## src/rtl/uart_tx_arb_pkg.sv

```systemverilog
// Shared types and defaults for the mpss UART TX packet arbiter.
// Build option: define UART_TX_ARB_TIMEOUT_EN to enable the stalled-lock timeout.
package uart_tx_arb_pkg;

  typedef enum logic [1:0] {
    IDLE   = 2'd0,
    ARB    = 2'd1,
    LOCKED = 2'd2
  } state_e;

  localparam int BYTE_W                 = 8;
  localparam int NUM_REQ_DEFAULT        = 4;
  localparam int TIMEOUT_CYCLES_DEFAULT = 1024;

endpackage

```

## src/rtl/uart_tx_arb_rr_pick.sv

```systemverilog
// rr_pick: combinational rotating-priority selector, searching upward from ptr_i+1.
// Reusable by other mpss arbiters; returns a one-hot grant and a valid flag.
module rr_pick #(
  parameter int N     = 4,
  parameter int IDX_W = (N > 1) ? $clog2(N) : 1
) (
  input  logic [N-1:0]     req_i,
  input  logic [IDX_W-1:0] ptr_i,
  output logic [N-1:0]     grant_o,
  output logic             valid_o
);

  logic [IDX_W-1:0] cand;
  logic             found;

  // The first hit in rotation order wins; the previous winner (ptr_i) is checked last.
  always_comb begin
    grant_o = '0;
    found   = 1'b0;
    cand    = '0;
    for (int i = 1; i <= N; i++) begin
      cand = IDX_W'((int'(ptr_i) + i) % N);
      if (!found && req_i[cand]) begin
        found         = 1'b1;
        grant_o[cand] = 1'b1;
      end
    end
    valid_o = found;
  end

endmodule

```

## src/rtl/uart_tx_arb.sv

```systemverilog
// uart_tx_arb: round-robin, packet-locking arbiter sharing one UART TX between NUM_REQ sources.
// Build option: UART_TX_ARB_TIMEOUT_EN adds a stall counter that forcibly drops a stuck lock.
module uart_tx_arb
  import uart_tx_arb_pkg::*;
#(
  parameter int NUM_REQ        = NUM_REQ_DEFAULT,
  parameter int TIMEOUT_CYCLES = TIMEOUT_CYCLES_DEFAULT
) (
  input  logic                      clk_i,
  input  logic                      rst_i,
  input  logic [NUM_REQ-1:0]        req_i,
  input  logic [NUM_REQ*BYTE_W-1:0] data_i,
  input  logic [NUM_REQ-1:0]        last_i,
  output logic [NUM_REQ-1:0]        ack_o,
  output logic                      tx_req_o,
  output logic [BYTE_W-1:0]         tx_data_o,
  input  logic                      tx_ack_i,
  output logic [NUM_REQ-1:0]        grant_o,
  output logic                      busy_o,
  output logic                      timeout_o
);

  localparam int IDX_W = $clog2(NUM_REQ);

  if (NUM_REQ < 2 || NUM_REQ > 8 || TIMEOUT_CYCLES < 2) begin : g_cfg_check
    $error("uart_tx_arb: NUM_REQ must be 2..8 and TIMEOUT_CYCLES at least 2");
  end

  state_e             state_q, state_d;
  logic [IDX_W-1:0]   ptr_q, ptr_d;
  logic [IDX_W-1:0]   owner_q, owner_d;
  logic [NUM_REQ-1:0] grant_q, grant_d;

  logic [NUM_REQ-1:0] pickGrant;
  logic               pickValid;
  logic [IDX_W-1:0]   pickIdx;
  logic               ownerReq;
  logic               ownerLast;
  logic [BYTE_W-1:0]  ownerData;
  logic               xfer;
  logic               timeoutHit;

  rr_pick #(
    .N     (NUM_REQ),
    .IDX_W (IDX_W)
  ) u_pick (
    .req_i   (req_i),
    .ptr_i   (ptr_q),
    .grant_o (pickGrant),
    .valid_o (pickValid)
  );

  // Owner mux is driven by the registered grant, so the locked path stays purely combinational.
  always_comb begin
    ownerReq  = 1'b0;
    ownerLast = 1'b0;
    ownerData = '0;
    pickIdx   = '0;
    for (int k = 0; k < NUM_REQ; k++) begin
      if (grant_q[k]) begin
        ownerReq  = req_i[k];
        ownerLast = last_i[k];
        ownerData = data_i[k*BYTE_W +: BYTE_W];
      end
      if (pickGrant[k]) pickIdx = IDX_W'(k);
    end
  end

  assign busy_o    = (state_q == LOCKED);
  assign grant_o   = grant_q;
  assign tx_req_o  = busy_o & ownerReq;
  assign tx_data_o = busy_o ? ownerData : '0;
  assign xfer      = tx_req_o & tx_ack_i;
  assign ack_o     = (busy_o & tx_ack_i) ? (grant_q & req_i) : '0;

`ifdef UART_TX_ARB_TIMEOUT_EN
  localparam int CNT_W = $clog2(TIMEOUT_CYCLES);
  localparam logic [CNT_W-1:0] CNT_FIRE = CNT_W'(TIMEOUT_CYCLES - 2);

  logic [CNT_W-1:0] stallCnt_q, stallCnt_d;
  logic             timeout_q;

  // Fires on the edge where the stall count would reach TIMEOUT_CYCLES-1.
  assign timeoutHit = busy_o & ~xfer & (stallCnt_q == CNT_FIRE);

  always_comb begin
    stallCnt_d = stallCnt_q + 1'b1;
    if (!busy_o || xfer || timeoutHit) stallCnt_d = '0;
  end

  always_ff @(posedge clk_i) begin
    if (rst_i) begin
      stallCnt_q <= '0;
      timeout_q  <= 1'b0;
    end else begin
      stallCnt_q <= stallCnt_d;
      timeout_q  <= timeoutHit;
    end
  end

  assign timeout_o = timeout_q;
`else
  assign timeoutHit = 1'b0;
  assign timeout_o  = 1'b0;
`endif

  // Leaving LOCKED always records the owner in ptr so it gets lowest priority next round.
  always_comb begin
    state_d = state_q;
    ptr_d   = ptr_q;
    owner_d = owner_q;
    grant_d = grant_q;
    case (state_q)
      IDLE: begin
        if (|req_i) state_d = ARB;
      end
      ARB: begin
        if (pickValid) begin
          state_d = LOCKED;
          grant_d = pickGrant;
          owner_d = pickIdx;
        end else begin
          state_d = IDLE;
        end
      end
      LOCKED: begin
        if ((xfer && ownerLast) || timeoutHit) begin
          state_d = IDLE;
          ptr_d   = owner_q;
          grant_d = '0;
        end
      end
      default: begin
        state_d = IDLE;
        grant_d = '0;
      end
    endcase
  end

  always_ff @(posedge clk_i) begin
    if (rst_i) begin
      state_q <= IDLE;
      ptr_q   <= IDX_W'(NUM_REQ - 1);
      owner_q <= '0;
      grant_q <= '0;
    end else begin
      state_q <= state_d;
      ptr_q   <= ptr_d;
      owner_q <= owner_d;
      grant_q <= grant_d;
    end
  end

endmodule
```

## config.mk

```make
export PLATFORM = asap7
export DESIGN_NAME = uart_tx_arb
export DESIGN_NICKNAME = d
export VERILOG_FILES = /design/src/rtl/uart_tx_arb_pkg.sv /design/src/rtl/uart_tx_arb_rr_pick.sv /design/src/rtl/uart_tx_arb.sv
export SDC_FILE = /design/constraint.sdc
export NUM_CORES = 1
export LEC_CHECK = 0
export BUFFER_PORTS_ARGS = -buffer_cell BUFx4_ASAP7_75t_R
export CAP_MARGIN = 20
export CORE_MARGIN = 1.5
export CORE_UTILIZATION = 46
export CORNER = BC
export CTS_CLUSTER_DIAMETER = 30
export CTS_CLUSTER_SIZE = 12
export DETAILED_ROUTE_END_ITERATION = 10
export GPL_TIMING_DRIVEN = 0
export PLACE_DENSITY = 0.77
export SLEW_MARGIN = 25
export SYNTH_ARGS = -nofsm -noshare
export SYNTH_HDL_FRONTEND = slang
export SYNTH_SLANG_ARGS = --single-unit
```

## constraint.sdc

```tcl
# times in ps, capacitances in fF
create_clock -name clk_i -period 245 [get_ports clk_i]
set_input_delay 12.25 -clock clk_i [delete_from_list [all_inputs] [get_ports clk_i]]
set_output_delay 12.25 -clock clk_i [all_outputs]
set_load 0.5 [all_outputs]
```

# --- After elaboration in Yosys (flattened, before gate mapping) ---
# Index checks and enable logic that the tools add are counted.
word_totals:
  regBits: 10
  in_bits: 43
  output_inout_bits: 19
  word_cells: 94
classes:
  n_addsub: 4
  magnitude_cmp: 8
  n_eq_ne: 5
  mux: 48
  bitwise: 8
  n_reduce_logical: 17
op_table:
  columns: ["op", "count"]
  rows:
  - ["$mux W8", 5]
  - ["$mux W4", 7]
  - ["$mux W1", 21]
  - ["$lt A2 B3 Y1 const B", 4]
  - ["$or A4 B4 Y4", 3]
  - ["$pmux W4 S3", 1]
  - ["$mux W2", 5]
  - ["$bmux W1 S2", 4]
  - ["$demux W1 S2", 4]
  - ["$ge A2 B1 Y1 const B", 4]
  - ["$logic_and A1 B1 Y1", 8]
  - ["$pmux W2 S3", 1]
  - ["$reduce_and A2 Y1", 3]
  - ["$add A2 B1 Y2 const B", 2]
  - ["$add A2 B2 Y2 const B", 2]
  - ["$and A4 B4 Y4", 1]
  - ["$ne A2 B2 Y1 const B", 2]
  - ["$reduce_or A4 Y1", 1]
  - ["$and A1 B1 Y1", 3]
  - ["$logic_not A1 Y1", 3]
  - ["$reduce_and A3 Y1", 1]
  - ["$eq A2 B1 Y1 const B", 1]
  - ["$eq A2 B2 Y1 const B", 1]
  - ["$logic_not A2 Y1", 1]
  - ["2 further kinds", 2]

# --- Depth between registers and ports, before layout ---
logic_depth:
  ltp_word: 16
  ltp_mapped: 7
  depth_no_buf: 6

# --- Modules after synthesis ---
# A second synthesis with hierarchy kept.
hier_totals:
  cells_unflattened: 137
  area_unflattened_um2: 15.003
modules_own_cells:
  columns: ["mod", "instances", "cells_each", "area_each_um2"]
  rows:
  - ["uart_tx_arb", 1, 113, 12.583]
  - ["rr_pick", 1, 24, 2.420]

# --- Worst setup path before layout ---
# Ideal clock, no wire load.
synth_timing:
  path_type: "register -> register"
  from: "register grant_q[1] (netlist: grant_o[1])"
  to: "register grant_q[2] (netlist: grant_o[2])"
  setup_time_ps: 10.1
  arrival_time_ps: 176.8
  t_required_ps: 234.9
  setup_slack_ps: 58.1
  stages_incl_launch_ff: 7
  cell_sequence: "DFFHQNx1 > INVx4 > OR3x1 > AO22x2 > OR3x1 > AO222x2 > AO33x2"
synth_between:
  elab_chain_cells: 8
synth_lines:
  columns: ["element", "line_no", "source"]
  rows:
  - ["start, declared", "uart_tx_arb.sv:32", "logic [NUM_REQ-1:0] grant_q, grant_d;"]
  - ["start signal, assigned", "uart_tx_arb.sv:150", "grant_q <= grant_d;"]
  - ["$mux W1 (3 in a row)", "uart_tx_arb.sv:60", "if (grant_q[k]) begin"]
  - ["$and A1 B1 Y1", "uart_tx_arb.sv:71", "assign tx_req_o = busy_o & ownerReq;"]
  - ["$and A1 B1 Y1", "uart_tx_arb.sv:73", "assign xfer = tx_req_o & tx_ack_i;"]
  - ["$logic_and A1 B1 Y1 *", "uart_tx_arb.sv:127", "if ((xfer && ownerLast) || timeoutHit) begin"]
  - ["$ne A2 B1 Y1 (no source line) *", null, null]
  - ["$reduce_and A3 Y1 (no source line) *", null, null]
# Every way passes the cells marked *; elsewhere a longest branch is shown, timed or not.
# A chain may end at the register's enable or synchronous reset.

# --- Worst setup path after layout ---
layout_timing:
  from: "register grant_q[2] (netlist: grant_o[2])"
  to: "output port tx_data_o[0]"
layout_between:
  elab_chain_cells: 3
layout_lines:
  columns: ["element", "line_no", "source"]
  rows:
  - ["$mux W8 (2 in a row)", "uart_tx_arb.sv:60", null]
  - ["$mux W8", "uart_tx_arb.sv:72", "assign tx_data_o = busy_o ? ownerData : '0;"]
  - ["end, declared", "uart_tx_arb.sv:16", "output logic [BYTE_W-1:0] tx_data_o,"]
# Every way passes these cells.

==> results.yml <==
floorplanning:
  floorplan.die.height_um: 8.68
  die_area_um2: 75.4
  core_region_area_um2: 30.6
  floorplan.initialDensity_pct: 48.5
  floorplan.io_pins: 62
  die_x_um: 8.68
  floorplan.rows: 20
status:
  outcome: "complete, no violations"
cells_and_area:
  drive_gt1_share_pct: 63.3
  filler_cell_count: 180
  final-instance-count-excl-fill: 236
  ant_cells: 0
  layout-area-overhead-vs-synth_pct: 51.8
  final_cell_area_um2: 22.6
  layout.nets: 240
critical_path:
  worstSetupStartpoint: "grant_o[2]"
  rr_endpoint: "grant_o[2]"
  max_stage_delay_ps: 42
  crit_path_cell_trace: "BUFx4f > INVx4 > BUFx6f > AO221x1 > OA211x2 > AO21x1 > AND2x2 > BUFx4"
  crit_required_ps: 233
  setup.worst_path.end: "tx_data_o[0]"
  worstPathArrival_ps: 212
  critical_path.slowest_cell: "DFFHQNx1"
  setup.worst_path.end_class: "output port"
  critPathTopFamily: "compound AO/OA/AOI/OAI gates"
  cp_max_fanout: 10
  r2r_setup_slack_ps: 55
  crit_type: "register to output port"
  cp_num_cells: 8
  critical_path.reg2reg.startpoint: "grant_o[1]"
  timing.reg2reg.worst_path_depth: 6
  critPathLaunchType: "register"
  path_buf_inv: 4
grt:
  grt_start_max_net_pins: 11
  grt_usage_pct: 6.95
  grt_pass1_vias: 1463
  grt_first_pass_wirelength_um: 704
  grt_overflow_total: 0
timing:
  clock.fmax_mhz: 4450
  finalMaxSlewViolations: 0
  finalHoldViolCount: 0
  fin_setup_tns_ps: 0
  setup_viol: 0
  slew_headroom_pct: 86.1
  grt_setup_unrepaired: "false"
  hold_slack_ps: 7.15
  finalCritPeriodShare_pct: 91.7
  timing.final.ws_setup_ps: 20.3
  tightestPinTransition_ps: 44.5
  fin_skew_ps: 2.29
  min_period_ps: 225
logic_synthesis:
  yosysUniqueCellTypes: 35
  synth-async-reset-ratio_pct: 0
  yosys-top-cells-area: "DFFHQNx1 20%, AO21x1 9.4%, AND2x2 8.8%"
  synth.ff_latch_count: 10
  synthDominantCellAreaShare_pct: 19.6
  dominantRegCellSynth: "DFFHQNx1"
  synthCells: 131
  synthesis.area_um2: 14.9
  synth-seq-area-share_pct: 19.6
  yosysWarnings: 1
  synthesized_nets: 174
  yosys.area.top_type: "DFFHQNx1"
  synth.avg_cell_area_um2: 0.113
drt:
  avgViaCountPerCell: 6.50
  drtPass1Iterations: 4
  routed_wirelength_um: 435
  drt_iter0_drc: 20
  routed-via-count: 1535
  detail_route.wl_per_cell_um: 1.84
  drc_errors: 0
  detail-route-antenna-nets: 0
place:
  numPlacedInstances: 231
  dp.final_hpwl_um: 380
  final_weighted_congestion_of_routability_driven_global_placement: 0.530
  number_of_port_buffers: 60
  placement.cell_area_um2: 22.1
  placement.setup.worst_slack_ps: 49.0
clock_network:
  htree_levels: 1
  clock_tree_from_tritoncts: "built"
  clkLatencyLatePin_ps: 30
  cts_num_sinks: 10
  clock_path_buffers: 2
  tritoncts.num_buffers: 3
  worst_setup_hold_path_clk_slew_ps: 16
  ctsRootBufferMaster: "BUFx2"
power_and_ir_drop:
  static-leakage-power_nw: 16.4
  max-vdd-ir-drop_v: 0.00613
  powerDensity_nw_per_um2: 9420
worst_hold_path:
  worstHoldPathType: "input port to register"
job:
  maxCapViolCount: 0
metal layers:
metal	wire length [µm]	track usage [%]
M4	50	3.41
M3	186	12.4
M2	149	14.8
M6	0	0
M5	48	3.68
M7	0	0
final cells by class:
type | instances | area, µm² | share of cell area [%]
clock buffer | 4 | 0.335 | 1.49
tap | 40 | 1.17 | 5.17
inverter | 16 | 0.904 | 4.01
sequential | 10 | 2.92 | 12.9
multi-input combinational | 95 | 10.0 | 44.5
tie | 1 | 0.0437 | 0.194
buffer | 9 | 0.962 | 4.27
timing repair buffer | 61 | 6.20 | 27.5
timing repair:
| item | in CTS | in global routing |
|---|---|---|
| setup buffers | 0 | 0 |
| setup endpoints to repair | 0 | 0 |
| resized for setup | 0 | 0 |
| endpoints found under the hold margin | 1 | 0 |
| hold buffers | 1 | 0 |
per-stage QoR:
stage | power, mW | utilization, %
2_1_floorplan | 0.128 | -
3_3_place_gp | 0.164 | 72.3
3_5_place_dp | 0.165 | 72.3
4_1_cts | 0.213 | 73.7
5_1_grt | 0.218 | 73.7
6_report | 0.212 | 73.7
cells in the mapped netlist (all sizes together) (2+ instances only):
master and count:
AND2 16, AND3 7, AND4 2, AO21 16
AO22 2, AO221 9, AO32 2, AO33 2
BUF 9, DFFHQN 10, INV 16, NAND2 8
NOR2 4, OA21 5, OA211 10, OAI21 3
OR2 2, OR3 2
logic make-up (layout without fill, tap and decap cells):
group	count (synthesis)	in the layout	share of synthesized area [%]
AOI/OAI and AO/OA	52	52	41.0
buffers and inverters	25	90	12.6
DFF	10	10	19.6
and+or+nand+nor	43	43	26.5
other	1	1	0.294
how the worst min path moves through the flow:
stage,start,end,slack [ps],depth (start not counted)
final,rst_i,state_q[1],7,3
after global routing,rst_i,state_q[1],7,3
after CTS,rst_i,state_q[1],7,3
after detailed placement,rst_i,state_q[1],28,2
after global placement,rst_i,state_q[1],28,2
after floorplan,rst_i,state_q[1],9,1
report_power, final:
group	total (mW)	internal (mW)	switching (mW)
Combinational	0.0900	0.0567	0.0333
Clock	0.0492	0.0262	0.0230
Sequential	0.0732	0.0680	0.00527
registers in the layout (all words and copies together) (netlist names):
register and cells:
grant_o 4, owner_q 2, ptr_q 2, state_q 2
layout by cell type (no fill, tap or decap), types with 3 or more instances in the layout:
cell | Yosys | layout
AO221x1 | 9 | 9
BUFx4 | 1 | 61
BUFx2 | 3 | 7
AND3x1 | 6 | 6
NAND2x1 | 8 | 8
AND2x2 | 15 | 15
INVx2 | 4 | 4
OA211x2 | 10 | 10
DFFHQNx1 | 10 | 10
OAI21x1 | 3 | 3
NOR2x1 | 4 | 4
INVx1 | 8 | 8
BUFx6f | 3 | 3
OA21x2 | 5 | 5
AO21x1 | 16 | 16
worst reg2reg max path: cells and delay by family, from the launching register on:
| family | cells | stage delay [ps] |
|---|---|---|
| compound gates | 3 | 88 |
| buf+inv | 1 | 9 |
| flops | 1 | 52 |
| simple gates | 2 | 41 |
(Power assumes the default switching activity.)
